### src/rtl/decode_rename_fifo_pkg.sv
// Shared types and helpers for the decode-to-rename queue.
`ifndef DECODE_WIDTH
`define DECODE_WIDTH 3
`endif
`ifndef RENAME_WIDTH
`define RENAME_WIDTH 3
`endif

package decode_rename_fifo_pkg;

  // One decoded instruction handed from decode to rename.
  typedef struct packed {
    logic [31:0] pc;
    logic [31:0] instr;
  } decode_rename_pack_t;

  // Number of set bits in a mask of up to 32 bits.
  function automatic int unsigned popcount(input logic [31:0] v);
    int unsigned n;
    n = 0;
    for (int i = 0; i < 32; i++) n += {31'd0, v[i]};
    return n;
  endfunction

  // True when the mask has the form 0..01..1 (including all zeros).
  function automatic logic is_prefix_mask(input logic [31:0] m);
    return ((m & (m + 32'd1)) == 32'd0);
  endfunction

endpackage

### src/rtl/decode_rename_fifo_compactor.sv
// Maps the write-slot valid mask onto dense storage offsets so that
// accepted entries land back to back starting at the write pointer.
module fifo_compactor #(
  parameter int PUSH_WIDTH = 3,
  parameter int OW         = $clog2(PUSH_WIDTH + 1)
) (
  input  logic [PUSH_WIDTH-1:0] valid,
  input  logic [PUSH_WIDTH-1:0] enable,
  output logic [PUSH_WIDTH-1:0] accept,
  output logic [OW-1:0]         offset [PUSH_WIDTH],
  output logic [OW-1:0]         n_push
);

  // Each accepted slot's offset is the number of accepted slots below it.
  always_comb begin
    logic [OW-1:0] run;
    run    = '0;
    accept = valid & enable;
    for (int i = 0; i < PUSH_WIDTH; i++) begin
      offset[i] = run;
      run       = run + OW'(accept[i]);
    end
    n_push = run;
  end

endmodule

### src/rtl/decode_rename_fifo.sv
// Multi-port circular queue between decode (writer) and rename (reader).
// All outputs depend only on registered state.
module decode_rename_fifo
  import decode_rename_fifo_pkg::*;
#(
  parameter int DEPTH      = 16,
  parameter int PUSH_WIDTH = `DECODE_WIDTH,
  parameter int POP_WIDTH  = `RENAME_WIDTH
) (
  input  logic                      clk,
  input  logic                      rst,
  output logic [PUSH_WIDTH-1:0]     decode_rename_fifo_data_in_enable,
  input  decode_rename_pack_t       decode_rename_fifo_data_in [PUSH_WIDTH],
  input  logic [PUSH_WIDTH-1:0]     decode_rename_fifo_data_in_valid,
  input  logic                      decode_rename_fifo_push,
  input  logic                      decode_rename_fifo_flush,
  output decode_rename_pack_t       decode_rename_fifo_data_out [POP_WIDTH],
  output logic [POP_WIDTH-1:0]      decode_rename_fifo_data_out_valid,
  input  logic [POP_WIDTH-1:0]      decode_rename_fifo_data_pop_valid,
  input  logic                      decode_rename_fifo_pop,
  output logic                      decode_rename_fifo_full,
  output logic [$clog2(DEPTH):0]    decode_rename_fifo_count
);

  localparam int AW = $clog2(DEPTH);
  localparam int CW = AW + 1;
  localparam int OW = $clog2(PUSH_WIDTH + 1);

  decode_rename_pack_t mem [DEPTH];
  logic [AW-1:0]       rptr;
  logic [AW-1:0]       wptr;
  logic [CW-1:0]       count;

  logic [CW-1:0]         free;
  logic [PUSH_WIDTH-1:0] accept;
  logic [OW-1:0]         offset [PUSH_WIDTH];
  logic [OW-1:0]         n_push;
  logic                  do_push;
  logic                  do_pop;
  logic [OW-1:0]         n_push_eff;
  logic [CW-1:0]         n_pop;
  logic [CW-1:0]         count_next;

  fifo_compactor #(
    .PUSH_WIDTH (PUSH_WIDTH),
    .OW         (OW)
  ) u_compactor (
    .valid  (decode_rename_fifo_data_in_valid),
    .enable (decode_rename_fifo_data_in_enable),
    .accept (accept),
    .offset (offset),
    .n_push (n_push)
  );

  // Thermometer space/occupancy views and the head window, from state only.
  always_comb begin
    free = CW'(DEPTH) - count;
    for (int i = 0; i < PUSH_WIDTH; i++)
      decode_rename_fifo_data_in_enable[i] = (free > CW'(i));
    for (int i = 0; i < POP_WIDTH; i++) begin
      decode_rename_fifo_data_out_valid[i] = (count > CW'(i));
      decode_rename_fifo_data_out[i]       = mem[rptr + AW'(i)];
    end
    decode_rename_fifo_full  = (count == CW'(DEPTH));
    decode_rename_fifo_count = count;
  end

  // Flush overrides both ports; pop size is the length of the prefix mask.
  always_comb begin
    do_push    = decode_rename_fifo_push & ~decode_rename_fifo_flush;
    do_pop     = decode_rename_fifo_pop & ~decode_rename_fifo_flush;
    n_push_eff = do_push ? n_push : '0;
    n_pop      = do_pop ? CW'(popcount(32'(decode_rename_fifo_data_pop_valid))) : '0;
    count_next = count + CW'(n_push_eff) - n_pop;
  end

  // Pointer and occupancy registers; reset outranks flush.
  always_ff @(posedge clk) begin
    if (!rst) begin
      rptr  <= '0;
      wptr  <= '0;
      count <= '0;
    end else if (decode_rename_fifo_flush) begin
      rptr  <= '0;
      wptr  <= '0;
      count <= '0;
    end else begin
      wptr  <= wptr + AW'(n_push_eff);
      rptr  <= rptr + AW'(n_pop);
      count <= count_next;
    end
  end

  // Storage writes: accepted slots packed densely from wptr, wrapping.
  always_ff @(posedge clk) begin
    if (rst && do_push) begin
      for (int i = 0; i < PUSH_WIDTH; i++)
        if (accept[i]) mem[wptr + AW'(offset[i])] <= decode_rename_fifo_data_in[i];
    end
  end

  // Rename may only consume a prefix of the entries currently presented.
  a_pop_prefix: assert property (@(posedge clk) disable iff (!rst)
    do_pop |-> (is_prefix_mask(32'(decode_rename_fifo_data_pop_valid)) &&
                ((decode_rename_fifo_data_pop_valid & ~decode_rename_fifo_data_out_valid) == '0)));

endmodule
### config.mk
export PLATFORM = asap7
export DESIGN_NAME = decode_rename_fifo
export DESIGN_NICKNAME = d
export VERILOG_FILES = /design/src/rtl/decode_rename_fifo_pkg.sv /design/src/rtl/decode_rename_fifo_compactor.sv /design/src/rtl/decode_rename_fifo.sv
export SDC_FILE = /design/constraint.sdc
export NUM_CORES = 2
export LEC_CHECK = 0
export BUFFER_PORTS_ARGS = -buffer_cell BUFx4_ASAP7_75t_R
export CAP_MARGIN = 20
export CELL_PAD_IN_SITES_DETAIL_PLACEMENT = 0
export CELL_PAD_IN_SITES_GLOBAL_PLACEMENT = 1
export CORE_UTILIZATION = 46
export CORNER = WC
export CTS_BUF_LIST = BUFx8_ASAP7_75t_R
export DETAILED_ROUTE_END_ITERATION = 10
export GPL_ROUTABILITY_DRIVEN = 0
export PLACE_DENSITY_LB_ADDON = 0.1
export RECOVER_POWER = 50
export SYNTH_ARGS = -nofsm -noshare
export SYNTH_HDL_FRONTEND = slang
export SYNTH_SLANG_ARGS = --single-unit
export TNS_END_PERCENT = 100
### constraint.sdc
# times in ps, capacitances in fF
create_clock -name clk -period 735 [get_ports clk]
set_input_delay 73.5 -clock clk [delete_from_list [all_inputs] [get_ports clk]]
set_output_delay 73.5 -clock clk [all_outputs]
set_load 2 [all_outputs]
# [After elaboration in Yosys (flattened, before gate mapping)]
# Memory sizes are Yosys's and may differ from the RTL's. A register that Yosys moved wholly into a read port is not among the register bits.
# Cells that the tools add are included.
[totals] n_memories=1 mem_bits_rw=1024 input_bits=203 ff_bits=13 word_cells=43
[mem_list] name="mem" words=16 word_bits=64 read_ports=3 rd_clocked_by_memory_dff=1 wr=3 line_no="decode_rename_fifo.sv:29" source="decode_rename_pack_t mem [DEPTH];"
[classes] n_addsub=13 magnitude_cmp=6 n_reduce_logical=2 bitwise_logic=5 n_eq_ne=1 mux=12
[ops] op="$gt 5x1->1 const B" count=4
[ops] op="$gt 5x2->1 const B" count=2
[ops] op="$mux 1" count=9
[ops] op="$add 4x2->4" count=2
[ops] op="$add 5x2->5" count=1
[ops] op="$eq 5x5->1 const B" count=1
[ops] op="$sub 5x3->5" count=1
[ops] op="$sub 5x5->5 const A" count=1
[ops] op="$add 1x1->2" count=2
[ops] op="$add 4x1->4" count=1
[ops] op="$add 4x1->4 const B" count=1
[ops] op="$add 4x2->4 const B" count=1
[ops] op="$add 4x3->4" count=1
[ops] op="$mux 4" count=1
[ops] op="$add 2x1->3" count=1
[ops] op="$and 3x3->3" count=1
[ops] op="$mux 3" count=1
[ops] op="$add 2x1->2" count=1
[ops] op="$and 1x1->1" count=2
[ops] op="$mux 2" count=1
[ops] op="$not 1->1" count=2
[ops] op="$reduce_or 2->1" count=1
[ops] op="$logic_and 1x1->1" count=1

# [Logic depth before layout (Yosys ltp)]
[depth] ltp_word=8 mapped_depth=17 mapped_depth_nobuf=14

# [Hierarchy]
# Synthesis repeated with hierarchy kept, for this count alone.
[unflattened] hier_cells=10797 hier_area_um2=1315.830
[by_module_without_submodules] mod="decode_rename_fifo" seq_area_each_um2=302.389 n_inst=1 area_per_inst_um2=1314.562 cells_each=10784
[by_module_without_submodules] mod="fifo_compactor" seq_area_each_um2=0.000 n_inst=1 area_per_inst_um2=1.268 cells_each=13

# [Worst setup path before layout]
# OpenSTA, ideal clock, no wires.
[synth_timing] path_kind="reg-to-reg" from="register count[0] (netlist: decode_rename_fifo_count[0])" to="register count[3] (netlist: decode_rename_fifo_count[3])" path_stages_with_launch=18 slack_ps=-121.5 synth_period_minus_slack_ps=856.5 arrival_time_ps=828.3 path_cell_list="DFFHQNx1 > AND4x2 > AND2x2 > BUFx6f > OR3x1 > BUFx3 > INVx2 > BUFx4f > FAx1 > OR3x1 > INVx1 > FAx1 > INVx1 > FAx1 > FAx1 > XNOR2x2 > XNOR2x2 > AND2x2"
[synth_between] elab_chain_cells=8
[synth_rtl] element="start: declaration" line_no="decode_rename_fifo.sv:32" source="logic [CW-1:0] count;"
[synth_rtl] element="start signal: assignment" line_no="decode_rename_fifo.sv:90" source="count <= count_next;"
[synth_rtl] element="$sub 5x5->5" line_no="decode_rename_fifo.sv:57" source="free = CW'(DEPTH) - count;"
[synth_rtl] element="$gt 5x1->1" line_no="decode_rename_fifo.sv:59" source="decode_rename_fifo_data_in_enable[i] = (free > CW'(i));"
[synth_rtl] element="$and 3x3->3" line_no="decode_rename_fifo_compactor.sv:18" source="accept = valid & enable;"
[synth_rtl] element="$add 1x1->2" line_no="decode_rename_fifo_compactor.sv:21" source="run = run + OW'(accept[i]);"
[synth_rtl] element="$add 2x1->2" line_no="decode_rename_fifo_compactor.sv:21"
[synth_rtl] element="$mux 2" line_no="decode_rename_fifo.sv:72" source="n_push_eff = do_push ? n_push : '0;"
[synth_rtl] element="$add 5x2->5 *" line_no="decode_rename_fifo.sv:74" source="count_next = count + CW'(n_push_eff) - n_pop;"
[synth_rtl] element="$sub 5x3->5 *" line_no="decode_rename_fifo.sv:74"
# Mark *: on every way between the ends. The rest lies on a longest branch, timed or not.
# A chain may end at the register's enable or synchronous reset.

==> results.cfg <==
[timing]
whs_ps = 14.3
fmax_mhz = 1180
rsz0062_at_grt = yes
hold_viol_final = 0
fin_ws_ps = -113
fin_crit_sh_pct = 115
fin_worst_skew_ps = 12.1
relSlewSlack_pct = -6.31
worstMarginPinSlew_ps = 340
slew_violations = 62
period_needed_ps = 848
setup_viol = 1216

[synth]
postSynthCellCount = 11400
yosys_warnings = 1
syn_area_um2 = 1350
synth_cell_types = 45
synth_area_leaders = DFFHQNx1 (22%), BUFx2 (9.1%), AO21x1 (7.8%), AOI21x1 (7.7%), AOI221x1 (6.4%)
syn_area_per_cell_um2 = 0.118
yosysTopAreaCellShare_pct = 22.5
synth_flop_cell = DFFHQNx1
synth_top_area_cell = DFFHQNx1
synth_seq_cells = 1037
async_reset_ff_share_pct = 0
synth.yosys.seq_area_share_pct = 22.5
synth_nets = 11600

[critical_path]
cp_data_arrival_time_ps = 775
required_ps = 662
r2r-start = decode_rename_fifo_count[3]
crit_type = reg2out
start_kind = flop
reg2reg_to = mem[12][12]
reg2reg_depth = 15
end_kind = primary output
r2r_setup_slack_ps = -94
crit_fanout = 36

[hold_path]
min_path_cells = 4
hold_class = in2reg
min_to = mem[2][29]
hp-start = decode_rename_fifo_data_in[157]

[cts]
ctsRootBufferMaster = BUFx8
htreeDepth = 4
clk_latency_ps = 183
path_clk_slew_ps = 22
clk_path_buf_depth = 4
cts_tree = built
cts_sinks = 1037
numCtsBuffers = 154

[finish]
syn_to_final_growth_pct = 10.4
final_cells = 12400
nets = 11900
diodes = 0
multiInputGateArea_um2 = 886
fill_cells = 15500
drive_gt1_share_pct = 38.3
fin_area_um2 = 1490
seq_area_um2 = 303

[place]
dp_hpwl_um = 42000
placed_cells = 11400
io_buffers = 406
dpl_cell_area_um2 = 1360

[floorplanning]
die_y_um = 56.1
initial_core_util_pct = 46.1
core_area_um2 = 2920
die_x_um = 56.1
io_pins = 407
fp-row-count = 200
die_area_um2 = 3150

[job]
maxCapViolCount = 0

[routing]
wl_um = 70100
m4_length_um = 14900
via_per_inst = 11.7
drt-pass1-iter-count = 6
ant_nets = 0
drt_iter0_markers = 4209
m2_length_um = 20100
wl_m3_um = 30500
remaining_drc_errors = 0
vias = 145000
wl_per_cell_um = 5.64

[grt]
grt_max_degree = 96
grt_use_total_pct = 24.8
grt_pass1_vias = 116000
grt_pass1_wl_um = 90400
grt_overflow = 0

[pwr]
ir_worst_vdd_mv = 1.52
power.switching_uw = 1600
pwr-share-seq_pct = 36.5
swShare_pct = 32.2
internal_power_uw = 3350
power_uw = 4970
p_clk_share_pct = 26.4
power.density_nw_per_um2 = 3350
combPwrFrac_pct = 37.1
power.leakage_uw = 21.9

[status]
status = complete, but fails checks
violations = slew limit, setup timing
==> worst max path at each step <==
stage	from	end	slack, ps
global route	rptr[0]	decode_rename_fifo_data_out[28]	-127
finish	rptr[0]	decode_rename_fifo_data_out[28]	-113
CTS	rptr[2]	decode_rename_fifo_data_out[132]	-99
detailed placement	decode_rename_fifo_count[1]	mem[12][61]	-89
global placement	decode_rename_fifo_count[3]	mem[11][13]	-80
floorplan	decode_rename_fifo_count[0]	decode_rename_fifo_count[3]	-114
==> sequential cells by signal, summed over array words and instances (netlist names) <==
name / cells
mem: 1024
decode_rename_fifo_count: 5
rptr: 4
wptr: 4
==> Yosys cell counts, types with 96 or more instances <==
master / count
AO32x1: 307
OA33x2: 242
AND5x1: 410
AND3x1: 470
OA211x2: 404
OA222x2: 126
AO21x1: 1206
AO22x1: 190
DFFHQNx1: 1037
BUFx2: 1673
AOI22x1: 110
AND2x2: 845
NOR2x1: 384
OA22x2: 96
OR3x1: 179
AOI21x1: 890
OA21x2: 563
INVx1: 591
AND4x1: 378
AOI221x1: 425
NAND2x1: 393
==> layer usage <==
metal / part of all wire (%) / global-route usage [%] / vias up
M6: 0.59 / 0.602 / 42
M3: 43 / 46.2 / 19700
M1: - / - / 43800
M2: 29 / 51.5 / 77900
M5: 5.7 / 8.68 / 338
M4: 21 / 15.8 / 3365
M7: 0.25 / 0.410 / -
==> final cells by class <==
cell class / instances / share of cell area [%]
Inverter: 596 / 1.79
Clock buffer: 198 / 2.33
Sequential cell: 1037 / 20.4
Multi-Input combinational cell: 7985 / 59.6
Timing Repair Buffer: 1930 / 14.5
Tap cell: 602 / 1.18
Clock inverter: 73 / 0.247
==> critical path, cell delays in order (launching register included) <==
cell,delay (ps)
DFFHQNx3,122
BUFx12f,47
INVx4,26
BUFx16f,41
BUFx10,73
AO21x1,38
AO22x1,35
AND2x2,30
OA222x2,50
NOR2x1,23
BUFx4,45
==> layout by cell type, fill, tap and decap left out, types with 75 or more instances in the layout <==
| cell | n |
|---|---|
| AND2x2 | 834 |
| AND3x1 | 464 |
| AND4x1 | 377 |
| AND5x1 | 407 |
| AO21x1 | 1192 |
| AO221x1 | 75 |
| AO22x1 | 187 |
| AO32x1 | 303 |
| AOI21x1 | 890 |
| AOI221x1 | 425 |
| AOI22x1 | 110 |
| BUFx12f | 117 |
| BUFx2 | 799 |
| BUFx3 | 129 |
| BUFx4 | 371 |
| BUFx5 | 77 |
| BUFx6f | 347 |
| BUFx8 | 211 |
| DFFHQNx1 | 1031 |
| INVx1 | 634 |
| NAND2x1 | 383 |
| NOR2x1 | 370 |
| OA211x2 | 404 |
| OA21x2 | 563 |
| OA222x2 | 126 |
| OA22x2 | 96 |
| OA33x2 | 242 |
| OAI21x1 | 79 |
| OAI22x1 | 82 |
| OR3x1 | 178 |
==> cells by family after synthesis <==
family	after synthesis	synth area share, %
buffers and inverters	2384	12.0
DFF	1037	22.5
adders and majority gates	8	0.121
xor gates and xnor gates	13	0.156
AOI/OAI and AO/OA	4799	43.2
and+or+nand+nor	3165	22.1
==> power groups by stage <==
stage / Sequential [µW] / Combinational (µW) / Clock (µW)
CTS: 1810 / 1810 / 1280
global route: 1820 / 1900 / 1340
detailed placement: 1850 / 1710 / 0
finish: 1820 / 1840 / 1310
global placement: 1850 / 1700 / 0
floorplan: 1800 / 1300 / 0
==> through the flow <==
| stage | setup slack (ps) | TNS (ps) | utilization [%] |
|---|---|---|---|
| 6_report | -113 | -70289 | 50.9 |
| 3_3_place_gp | -79.9 | -51009 | 46.4 |
| 4_1_cts | -99.2 | -77138 | 50.2 |
| 2_1_floorplan | -114 | -31315 | - |
| 3_5_place_dp | -88.8 | -58538 | 46.4 |
| 5_1_grt | -127 | -82975 | 50.9 |
==> what timing repair did <==
action,CTS,global route
hold endpoints to repair,941,0
gates cloned,51,26
endpoints found under the setup margin,1217,1219
setup buffers,56,58
gates resized for setup,525,263
hold buffers,558,0
pin swaps,54,78
(Power assumes the default switching activity.)
